## config.mk

```make
export PLATFORM = asap7
export DESIGN_NAME = bht_update_ctrl
export DESIGN_NICKNAME = d
export VERILOG_FILES = /design/src/rtl/bht_update_ctrl.sv
export SDC_FILE = /design/constraint.sdc
export NUM_CORES = 1
export LEC_CHECK = 0
export ABC_AREA = 1
export BUFFER_PORTS_ARGS = -buffer_cell BUFx4_ASAP7_75t_R
export CORE_MARGIN = 1
export CORE_UTILIZATION = 60
export CORNER = TC
export CTS_BUF_LIST = BUFx16f_ASAP7_75t_R
export DETAILED_ROUTE_END_ITERATION = 8
export PLACE_DENSITY = 0.87
export SYNTH_ARGS = -nofsm -noshare
export SYNTH_HDL_FRONTEND = slang
export SYNTH_SLANG_ARGS = --single-unit
```

## constraint.sdc

```tcl
# times in ps, capacitances in fF
create_clock -name clk -period 700 [get_ports clk]
set_input_delay 35 -clock clk [delete_from_list [all_inputs] [get_ports clk]]
set_output_delay 35 -clock clk [all_outputs]
set_load 3 [all_outputs]
```

## src/rtl/bht_update_ctrl.sv

```systemverilog
// Write-port sequencer for the branch history table: reset/clear sweep plus a FIFO of
// resolved-branch updates, each retired as a 2-bit counter RMW. Option: BHT_UPD_BYPASS_EN.
module bht_update_ctrl #(
    parameter int unsigned INDEX_WIDTH = 6,
    parameter int unsigned QUEUE_DEPTH = 4
) (
    input  logic                           clk,
    input  logic                           rst,
    input  logic                           clear_req,
    input  logic                           upd_valid,
    output logic                           upd_ready,
    input  logic [31:0]                    upd_pc,
    input  logic                           upd_taken,
    output logic [INDEX_WIDTH-1:0]         tbl_rd_index,
    input  logic [1:0]                     tbl_rd_state,
    output logic                           tbl_wr_en,
    output logic [INDEX_WIDTH-1:0]         tbl_wr_index,
    output logic [1:0]                     tbl_wr_state,
    output logic                           init_busy,
    output logic [$clog2(QUEUE_DEPTH):0]   q_count
);

    localparam int unsigned PtrW = $clog2(QUEUE_DEPTH);
    localparam int unsigned CntW = PtrW + 1;
    localparam logic [INDEX_WIDTH-1:0] LastIdx = {INDEX_WIDTH{1'b1}};
    localparam logic [1:0] Wnt = 2'b01;

    typedef enum logic {StInit, StRun} state_e;

    state_e                 state_q;
    logic [INDEX_WIDTH-1:0] sweep_q;
    logic [INDEX_WIDTH-1:0] idx_q   [QUEUE_DEPTH];
    logic                   taken_q [QUEUE_DEPTH];
    logic [PtrW-1:0]        wr_ptr_q, rd_ptr_q;
    logic [CntW-1:0]        count_q, count_d;
    logic [INDEX_WIDTH-1:0] last_rd_q;

    logic                   run, empty, full, push, pop, byp;
    logic [INDEX_WIDTH-1:0] upd_idx, head_idx;
    logic                   head_taken;
    logic                   unused_pc;

    assign unused_pc = ^{upd_pc[31:2+INDEX_WIDTH], upd_pc[1:0]};

    function automatic logic [1:0] sat_update(input logic [1:0] s, input logic t);
        logic [1:0] r;
        r = s;
        if (t && s != 2'b11) r = s + 2'd1;
        else if (!t && s != 2'b00) r = s - 2'd1;
        return r;
    endfunction

    assign run        = (state_q == StRun) && !rst;
    assign empty      = (count_q == '0);
    assign full       = (count_q == CntW'(QUEUE_DEPTH));
    assign upd_idx    = upd_pc[2 +: INDEX_WIDTH];
    assign head_idx   = idx_q[rd_ptr_q];
    assign head_taken = taken_q[rd_ptr_q];

`ifdef BHT_UPD_BYPASS_EN
    assign byp = run && empty && upd_valid && !clear_req;
`else
    assign byp = 1'b0;
`endif

    // A clear in the same cycle drops both the incoming push and the pending retire.
    assign pop       = run && !empty && !clear_req;
    assign push      = run && upd_valid && !full && !clear_req && !byp;
    assign upd_ready = run && !full;
    assign init_busy = rst || (state_q == StInit);
    assign q_count   = count_q;

    always_comb begin
        count_d = count_q;
        if (push && !pop) count_d = count_q + CntW'(1);
        else if (pop && !push) count_d = count_q - CntW'(1);
    end

    always_comb begin
        tbl_rd_index = last_rd_q;
        if (run && !empty) tbl_rd_index = head_idx;
        else if (byp) tbl_rd_index = upd_idx;

        tbl_wr_en    = 1'b0;
        tbl_wr_index = tbl_rd_index;
        tbl_wr_state = Wnt;
        if (!rst && state_q == StInit) begin
            tbl_wr_en    = 1'b1;
            tbl_wr_index = sweep_q;
        end else if (pop) begin
            tbl_wr_en    = 1'b1;
            tbl_wr_index = head_idx;
            tbl_wr_state = sat_update(tbl_rd_state, head_taken);
        end else if (byp) begin
            tbl_wr_en    = 1'b1;
            tbl_wr_index = upd_idx;
            tbl_wr_state = sat_update(tbl_rd_state, upd_taken);
        end
    end

    always_ff @(posedge clk) begin
        if (push) begin
            idx_q[wr_ptr_q]   <= upd_idx;
            taken_q[wr_ptr_q] <= upd_taken;
        end
    end

    always_ff @(posedge clk) begin
        if (rst) begin
            state_q   <= StInit;
            sweep_q   <= '0;
            wr_ptr_q  <= '0;
            rd_ptr_q  <= '0;
            count_q   <= '0;
            last_rd_q <= '0;
        end else begin
            last_rd_q <= tbl_rd_index;
            unique case (state_q)
                StInit: begin
                    if (clear_req) begin
                        sweep_q <= '0;
                    end else if (sweep_q == LastIdx) begin
                        sweep_q <= '0;
                        state_q <= StRun;
                    end else begin
                        sweep_q <= sweep_q + 1'b1;
                    end
                end
                StRun: begin
                    if (clear_req) begin
                        state_q  <= StInit;
                        sweep_q  <= '0;
                        wr_ptr_q <= '0;
                        rd_ptr_q <= '0;
                        count_q  <= '0;
                    end else begin
                        if (push) wr_ptr_q <= wr_ptr_q + 1'b1;
                        if (pop) rd_ptr_q <= rd_ptr_q + 1'b1;
                        count_q <= count_d;
                    end
                end
                default: state_q <= StInit;
            endcase
        end
    end

endmodule

```

==> results of run 1 <==
==> synthesized netlist by cell type, types with 5 or more instances <==
cell type / number
NAND2x1: 16
AO21x2: 9
NOR2x1: 58
AND3x1: 8
DFFHQNx1: 50
AND2x2: 6
BUFx2: 5
AOI21x1: 19
OA21x2: 5
AO21x1: 54
INVx1: 32
OAI21x1: 8
==> metrics by stage <==
step | worst slack, ps | cells | hold WS (ps)
final | 304 | 381 | 25.8
after global routing | 294 | 381 | 24.7
after CTS | 308 | 381 | 25.3
after detailed placement | 353 | 373 | 55.7
after global placement | 353 | 373 | 55.1
after floorplan | 424 | 296 | 43.2
==> report_power, final <==
group | switching, W | internal, W | total, W
clock | 0.0000341 | 0.0000516 | 0.0000858
sequential | 0.000000186 | 0.0000853 | 0.0000855
combinational | 0.00000520 | 0.00000432 | 0.00000955
total | 0.0000395 | 0.000141 | 0.000181
==> logic make-up after synthesis <==
family / share of synthesized area, %
AND/OR/NAND/NOR: 24.4
buffers and inverters: 8.99
AO/OA/AOI/OAI: 27.2
flip-flops: 39.1
adder cells (fa/ha/maj): 0.352
==> area by class of cell <==
type                       instances  area share (%)
clock buffer                       5            3.78
sequential                        50            34.4
tap                               56            3.85
clock inverter                     3           0.619
timing repair buffer              32            7.70
multi-input combinational        200            45.7
inverter                          35            3.95
==> cell usage in the layout, fill, tap and decap left out, types with 3 or more instances in the layout <==
master     n
NOR2x1    58
AO21x1    54
DFFHQNx1  50
INVx1     32
BUFx4     32
AOI21x1   19
NAND2x1   16
AO21x2     9
OAI21x1    8
AND3x1     8
AND2x2     6
OA21x2     5
BUFx16f    5
AND3x4     3
OR3x1      3
==> sequential cells by signal, summed over array words and instances (netlist names), named ones only <==
| name | flops |
|---|---|
| taken_q | 4 |
| q_count | 3 |
| idx_q | 24 |
| wr_ptr_q | 2 |
| state_q | 1 |
| last_rd_q | 6 |
| sweep_q | 6 |
| rd_ptr_q | 2 |
==> final timing paths <==
check,start,endpoint,depth (start not counted)
min reg2reg,sweep_q[4],sweep_q[4],1
max,register,tbl_wr_index[2],7
max reg2reg,state_q,idx_q[2][3],6
min,upd_pc[4],idx_q[1][2],2
==> critical path, delay by kind of cell (launching register included) <==
kind | cells | cell delay [ps]
AO/OA/AOI/OAI | 4 | 101
AND/OR/NAND/NOR | 1 | 15
buffers and inverters | 2 | 101
flip-flops | 1 | 98
==> per-layer routing <==
layer / GRT usage [%] / wire length (um) / share of wire, % / vias up
M7: 0 / 0 / 0 / -
M6: 0 / 0 / 0 / 0
M5: 2.45 / 17 / 2.8 / 0
M4: 2.19 / 40 / 6.7 / 25
M3: 16.3 / 296 / 49 / 106
M2: 17.5 / 245 / 41 / 1298
M1: - / - / - / 1021
==> out/qor.yml, run 1 <==
status:
  status: "complete, no violations"
drt:
  drt_wl_total_um: 599
  drc: 0
  num_vias: 2450
  antenna_left: 0
  avgRoutedWirePerCell_um: 1.57
  viasPerCell: 6.43
  drtPass1Iterations: 3
  drt-initial-drc-count: 21
power_and_ir_drop:
  p_per_area_mw_per_mm2: 4260
  ir_worst_vdd_mv: 1.44
  leakagePower_nw: 43.0
  total_power_w: 0.000181
synthesis:
  synth_nets: 335
  synth_flop_cell: "DFFHQNx1"
  synth_top_area_cell: "DFFHQNx1"
  ys_warn_count: 1
  postSynthAreaPerCell_sq_um: 0.126
  synthCells: 296
  yosysTopAreaCellShare_pct: 39.1
  yosysUniqueCellTypes: 29
  yosysSeqAreaShare_pct: 39.1
  async_reset_ff_share_pct: 0
  synthTopCellsByArea: "DFFHQNx1, NOR2x1, AO21x1"
  syn_area_sq_um: 37.3
  synth_seq_cells: 50
setup_path:
  cp_max_fo: 15
  endpoint_kind: "output port"
  critPathLaunchType: "register"
  cpMaxStageDelayCell: "DFFHQNx1"
  crit_arrival_ps: 361
  slowest_delay_ps: 98
  rrSetupSlack_ps: 391
  critPathRequiredTime_ps: 665
  path_cells: "INVx1 > AO21x1 > AO21x1 > NAND2x1 > AOI21x1 > AOI21x1 > BUFx4"
  critPathKind: "register to output port"
timing:
  rsz0062_at_grt: "false"
  finalSetupViolCount: 0
  worst_slew_pin_slew_ps: 115
  final_hold_viol_count: 0
  slew_headroom_pct: 64.2
  max_freq_mhz: 2530
  setup-tns-final_ps: 0
  skew_ps: 3.19
  min_period_over_period_pct: 56.5
  fin_crit_ps: 396
  slew_violations: 0
clock_tree:
  clk_pin_slew_ps: 13
  cts_tree: "done"
  clock_latency_ps: 41
  clock-sinks: 50
  cts_setup_buffers: 0
  clock_path_buffers: 2
  post_cts_resized: 0
  cts_max_level: 2
  cts_inserted_buffers: 5
  clockRootBuffer: "BUFx16f"
  hold_buffers: 0
floorplanning:
  rows: 28
  design.core.area_sq_um: 59.2
  num_io_pins: 59
  die_w_um: 9.89
  dieArea_sq_um: 97.7
  die_h_um: 9.89
  initial_core_util_pct: 63.0
grt:
  grt_pass1_wl_um: 1010
  gr-total-overflow: 0
  grtUsageTotal_pct: 7.95
  grt_pass1_vias: 2341
  grt_max_degree: 17
layout:
  finalInstanceArea_sq_um: 42.4
  area_growth_pct: 13.6
  antenna_cells: 0
  n_fill_cell: 315
  nets: 363
  drive_gt1_share_pct: 22.2
  regArea_sq_um: 14.6
  multiInputGateArea_sq_um: 19.4
  fin_util_pct: 71.6
placement:
  postPlaceCellArea_sq_um: 40.5
  place_congestion: 0.537
  dpl.hpwl_um: 448
  port_buffers: 32
run:
  drv_cap: 0
min_path:
  worstHoldPathType: "primary input to register"
Note: power is estimated with default switching activity, not from simulation.
==> inputs of run 2 (changes only) <==
Settings changed: CORE_UTILIZATION 60 to 50, PLACE_DENSITY 0.87 to 0.78.
Clock period 700 ps to 340 ps, I/O delays scaled along.
==> out/qor.yml, run 2 (synthesis results as in run 1) <==
power_and_ir_drop:
  p_sw_w: 0.0000786  # was 0.0000395 W
  ir_worst_vdd_mv: 3.02  # was 1.44 mV
  pwr-share-clk_pct: 46.8  # was 47.4%
  switching_share_pct: 21.4  # was 21.9%
  combPwrFrac_pct: 5.3  # about the same
  p_int_w: 0.000289  # was 0.000141 W
  leakagePower_nw: 44.9  # was 43.0 nW
  p_seq_share_pct: 47.9  # was 47.3%
  p_per_area_mw_per_mm2: 8480  # was 4260 mW/mm^2
timing:
  worst_slew_pin_slew_ps: 115  # about the same
  slew_headroom_pct: 64.1  # was 64.2%
  rsz0062_at_grt: "false"  # unchanged
  final_hold_viol_count: 0  # unchanged
  slew_violations: 0  # unchanged
  skew_ps: 2.85  # was 3.19 ps
  fin_crit_ps: 326
  max_freq_mhz: 3070
  finalSetupViolCount: 0  # unchanged
  min_period_over_period_pct: 95.9
  setup-tns-final_ps: 0  # unchanged
setup_path:
  cpMostUsedCell: "AOI21x1"
  endpoint_kind: "output port"  # unchanged
  cp_max_fo: 13  # was 15
  critPathRequiredTime_ps: 323  # was 665 ps
  critPathLaunchType: "register"  # unchanged
  cpMaxStageDelayCell: "DFFHQNx1"  # unchanged
  crit_family: "buffers and inverters"  # unchanged
  slowest_delay_ps: 75  # was 98 ps
  path_cells: "NAND2x2 > OAI21x1 > INVx4 > BUFx3 > AOI21x1 > AOI21x1 > BUFx4"  # was INVx1 > AO21x1 > AO21x1 > NAND2x1 > AOI21x1 > AOI21x1 > BUFx4
  critPathKind: "register to output port"  # unchanged
  crit_buf_inv: 3  # was 2
  crit_arrival_ps: 309  # was 361 ps
  rrSetupSlack_ps: 68  # was 391 ps
floorplanning:
  num_io_pins: 59  # unchanged
  initial_core_util_pct: 51.9  # was 63.0%
  dieArea_sq_um: 113  # was 97.7 sq um
  design.core.area_sq_um: 71.9  # was 59.2 sq um
  die_w_um: 10.6  # was 9.89 um
  rows: 31  # was 28
  die_h_um: 10.6  # was 9.89 um
layout:
  n_fill_cell: 384  # was 315
  layout_commonest_cell: "NOR2x1"  # unchanged
  stdcell_count: 396  # was 381
  multiInputGateArea_sq_um: 19.4  # unchanged
  nets: 372  # was 363
  largest-register: "idx_q"  # unchanged
  largest_reg_flops: 24  # unchanged
  regArea_sq_um: 14.6  # unchanged
  drive_gt1_share_pct: 24.3  # was 22.2%
  antenna_cells: 0  # unchanged
  top_regs: "idx_q (24), last_rd_q (6), sweep_q (6)"  # unchanged
  layout_common_cells: "NOR2x1, AO21x1, DFFHQNx1, INVx1, BUFx4"  # unchanged
  area_growth_pct: 16.3  # was 13.6%
run:
  drv_cap: 0  # unchanged
clock_tree:
  clock-sinks: 50  # unchanged
  hold_buffers: 0  # unchanged
  clockRootBuffer: "BUFx16f"  # unchanged
  cts_inserted_buffers: 5  # unchanged
  clock_latency_ps: 41  # about the same
  cts_max_level: 2  # unchanged
  cts_tree: "done"  # unchanged
  clock_path_buffers: 2  # unchanged
  clk_pin_slew_ps: 13  # about the same
grt:
  grt_max_degree: 16  # was 17
  gr-total-overflow: 0  # unchanged
  grt_pass1_wl_um: 1010  # about the same
  grt_pass1_vias: 2347  # was 2341
  grtUsageTotal_pct: 6.98  # was 7.95%
drt:
  drt_wl_total_um: 608  # was 599 um
  drt-initial-drc-count: 59  # was 21
  drtPass1Iterations: 2  # was 3
  viasPerCell: 6.37  # was 6.43
  drc: 0  # unchanged
  avgRoutedWirePerCell_um: 1.54  # was 1.57 um
  antenna_left: 0  # unchanged
  num_vias: 2521  # was 2450
status:
  status: "complete, no violations"  # unchanged
placement:
  port_buffers: 32  # unchanged
  place_congestion: 0.526  # was 0.537
  dpl.hpwl_um: 430  # was 448 um
  place_inst: 382  # was 373
min_path:
  worstHoldPathType: "primary input to register"  # unchanged
-- run 2: changes by cell type in the layout (fill, tap and decap cells not counted), sizes merged --
cell / before / now
BUF: 37 / 46
-- run 2: path summary, 6_finish.rpt --
| kind | startpoint | end | cells past startpoint |
|---|---|---|---|
| worst min register to register | sweep_q[4] | sweep_q[4] | 1 |
| worst max register to register | q_count[0] | q_count[1] | 8 |
| worst max-delay path | q_count[0] | tbl_wr_index[2] | 7 |
| worst min-delay path | upd_pc[4] | idx_q[0][2] | 2 |
-- run 2: routing by layer --
| metal | wire length [um] | GRT usage (%) | up-vias |
|---|---|---|---|
| M1 | - | - | 1039 |
| M2 | 244 | 15.6 | 1337 |
| M3 | 290 | 13.5 | 114 |
| M4 | 47 | 2.02 | 31 |
| M5 | 26 | 3.00 | 0 |
| M6 | 0 | 0 | 0 |
| M7 | 0 | 0 | - |
-- run 2: cell type report --
| cell class | instances | share of cell area, % |
|---|---|---|
| multi-input combinational | 200 | 44.7 |
| tap | 62 | 4.17 |
| sequential | 50 | 33.6 |
| inverter | 35 | 3.90 |
| clock inverter | 3 | 0.471 |
| timing repair buffer | 41 | 9.48 |
| clock buffer | 5 | 3.70 |
-- run 2: power by group through the flow --
stage,Sequential (W),Clock (W),Combinational [W]
global placement,0.000181,0,0.0000196
global route,0.000176,0.000178,0.0000206
detailed placement,0.000181,0,0.0000197
floorplan,0.000181,0,0.0000122
CTS,0.000176,0.000174,0.0000198
finish,0.000176,0.000172,0.0000196
-- run 2: timing repair --
action,CTS,global route
setup buffers,0,6
endpoints found under the setup margin,0,12
gates resized for setup,0,1
-- run 2: stage by stage --
| step | power [W] | setup slack, ps | hold WS [ps] | util, % | cell area (sq um) |
|---|---|---|---|---|---|
| after floorplan | 0.000193 | 81.9 | 25.2 | - | 37.3 |
| after global placement | 0.000200 | 51.9 | 52.4 | 57.0 | 41.0 |
| after detailed placement | 0.000200 | 50.2 | 52.5 | 57.0 | 41.0 |
| after CTS | 0.000370 | 4.91 | 7.35 | 59.5 | 42.8 |
| after global routing | 0.000374 | 3.45 | 6.46 | 60.4 | 43.4 |
| final | 0.000368 | 14.0 | 7.52 | 60.4 | 43.4 |
==> inputs of run 3 (changes only) <==
Settings changed: CORE_ASPECT_RATIO from default to 1.25.
==> out/qor.yml, run 3 (synthesis results as in run 1) <==
setup_path:
  critPathRequiredTime_ps: 323  # about the same
  critPathLaunchType: "register"  # unchanged
  crit_arrival_ps: 307  # was 309 ps
  path_cells: "NAND2x2 > OAI21x1 > INVx4 > NOR2x1 > AOI21x1 > AOI21x1 > BUFx4"  # was NAND2x2 > OAI21x1 > INVx4 > BUFx3 > AOI21x1 > AOI21x1 > BUFx4
  critPathKind: "register to output port"  # unchanged
  cpMostUsedCell: "AOI21x1"  # unchanged
  slowest_delay_ps: 74  # was 75 ps
  crit_family: "flip-flops"  # was buffers and inverters
  endpoint_kind: "output port"  # unchanged
  reg2reg_to: "q_count[1]"  # unchanged
  cp_max_fo: 15  # was 13
  crit_buf_inv: 2  # was 3
  ff2ff_path_depth: 8  # unchanged
  cpMaxStageDelayCell: "DFFHQNx2"  # was DFFHQNx1
  r2r_start: "q_count[0]"  # unchanged
  rrSetupSlack_ps: 67  # was 68 ps
min_path:
  min_to: "idx_q[2][0]"  # was idx_q[0][2]
  whs_path_depth: 2  # unchanged
  worstHoldPathType: "primary input to register"  # unchanged
  min_from: "upd_pc[2]"  # was upd_pc[4]
status:
  status: "complete, no violations"  # unchanged
timing:
  final_hold_viol_count: 0  # unchanged
  setup-tns-final_ps: 0  # unchanged
  finalSetupViolCount: 0  # unchanged
  min_period_over_period_pct: 95.2  # was 95.9%
  fin_crit_ps: 324  # was 326 ps
  skew_ps: 3.08  # was 2.85 ps
  slew_headroom_pct: 65.1  # was 64.1%
  worst_slew_pin_slew_ps: 112  # was 115 ps
  rsz0062_at_grt: "false"  # unchanged
  slew_violations: 0  # unchanged
  max_freq_mhz: 3090  # was 3070 MHz
clock_tree:
  clk_pin_slew_ps: 13  # about the same
  clockRootBuffer: "BUFx16f"  # unchanged
  cts_inserted_buffers: 5  # unchanged
  clock_path_buffers: 2  # unchanged
  cts_max_level: 2  # unchanged
  cts_tree: "done"  # unchanged
  clock-sinks: 50  # unchanged
  hold_buffers: 0  # unchanged
  clock_latency_ps: 41  # about the same
drt:
  drt_wl_total_um: 588  # was 608 um
  avgRoutedWirePerCell_um: 1.46  # was 1.54 um
  drtPass1Iterations: 2  # unchanged
  antenna_left: 0  # unchanged
  drt-initial-drc-count: 33  # was 59
  drc: 0  # unchanged
  viasPerCell: 6.10  # was 6.37
  num_vias: 2453  # was 2521
floorplanning:
  die_h_um: 11.7  # was 10.6 um
  dieArea_sq_um: 113  # about the same
  die_w_um: 9.73  # was 10.6 um
  initial_core_util_pct: 51.5  # was 51.9%
  design.core.area_sq_um: 72.5  # was 71.9 sq um
  rows: 35  # was 31
  num_io_pins: 59  # unchanged
layout:
  drive_gt1_share_pct: 24.1  # was 24.3%
  area_growth_pct: 16.4  # was 16.3%
  top_regs: "idx_q (24), last_rd_q (6), sweep_q (6)"  # unchanged
  antenna_cells: 0  # unchanged
  stdcell_count: 402  # was 396
  nets: 370  # was 372
  layout_commonest_cell: "NOR2x1"  # unchanged
  largest_reg_flops: 24  # unchanged
  n_fill_cell: 396  # was 384
  largest-register: "idx_q"  # unchanged
  finalInstanceArea_sq_um: 43.4  # about the same
  layout_common_cells: "NOR2x1, AO21x1, DFFHQNx1, INVx1, BUFx4"  # unchanged
grt:
  grt_max_degree: 17  # was 16
  gr-total-overflow: 0  # unchanged
  grt_pass1_vias: 2411  # was 2347
  grtUsageTotal_pct: 6.73  # was 6.98%
  grt_pass1_wl_um: 1020  # was 1010 um
run:
  drv_cap: 0  # unchanged
placement:
  place_inst: 390  # was 382
  dpl.hpwl_um: 428  # was 430 um
  postPlaceCellArea_sq_um: 41.2  # was 41.0 sq um
  port_buffers: 32  # unchanged
  place_congestion: 0.574  # was 0.526
power_and_ir_drop:
  leakagePower_nw: 44.5  # was 44.9 nW
  p_per_area_mw_per_mm2: 8550  # was 8480 mW/mm^2
  ir_worst_vdd_mv: 3.04  # was 3.02 mV
run 3: changes by cell type in the layout (fill, tap and decap cells not counted), sizes merged:
cell / before / now
BUF: 46 / 44
run 3: where the power goes:
| part | internal, W | switching [W] |
|---|---|---|
| registers | 0.000176 | 0.000000369 |
| clock network | 0.000106 | 0.0000698 |
| logic | 0.00000889 | 0.0000106 |
run 3: worst max path at each step:
stage | startpoint | end | slack (ps) | cells past startpoint
CTS | q_count[0] | tbl_wr_index[3] | 2 | 7
global placement | q_count[0] | tbl_wr_index[2] | 52 | 7
finish | q_count[0] | tbl_wr_index[1] | 16 | 7
global route | q_count[0] | tbl_wr_index[3] | 3 | 7
detailed placement | q_count[0] | tbl_wr_index[3] | 48 | 7
floorplan | q_count[0] | tbl_rd_index[2] | 82 | 7
run 3: layout make-up:
type                            instances  area, sq um  share of cell area [%]
Sequential cell                        50         14.6                    33.6
Inverter                               35         1.69                    3.89
Clock buffer                            5         1.60                    3.69
Tap cell                               70         2.04                    4.70
Timing Repair Buffer                   39         3.88                    8.93
Clock inverter                          3        0.248                   0.571
Multi-Input combinational cell        200         19.4                    44.6
run 3: layer usage:
metal / GRT usage (%) / wire length (um) / vias to the layer above
M1: - / - / 1035
M4: 1.80 / 34 / 21
M3: 14.3 / 300 / 103
M6: 0 / 0 / 0
M2: 14.6 / 237 / 1294
M5: 1.85 / 17 / 0
M7: 0 / 0 / -
run 3: metrics by stage:
| step | utilization, % | setup slack [ps] | power (W) | hold slack, ps |
|---|---|---|---|---|
| finish | 59.9 | 16.3 | 0.000371 | 7.67 |
| global route | 59.9 | 2.51 | 0.000378 | 6.89 |
| CTS | 59.4 | 2.38 | 0.000373 | 8.09 |
| detailed placement | 56.9 | 48.0 | 0.000200 | 52.5 |
| global placement | 56.9 | 52.0 | 0.000200 | 52.2 |
| floorplan | - | 81.9 | 0.000193 | 25.2 |
run 3: what timing repair did:
item | in CTS | in global routing
setup buffers | 0 | 4
resized for setup | 0 | 2
setup endpoints to repair | 0 | 12
run 3: worst register-to-register path, stage by stage (launching register included):
cell	delay (ps)
DFFHQNx2	74
NAND2x2	29
OAI21x1	34
INVx4	35
BUFx3	27
OAI21x1	13
NAND2x1	23
AOI21x1	14
NOR2x1	13
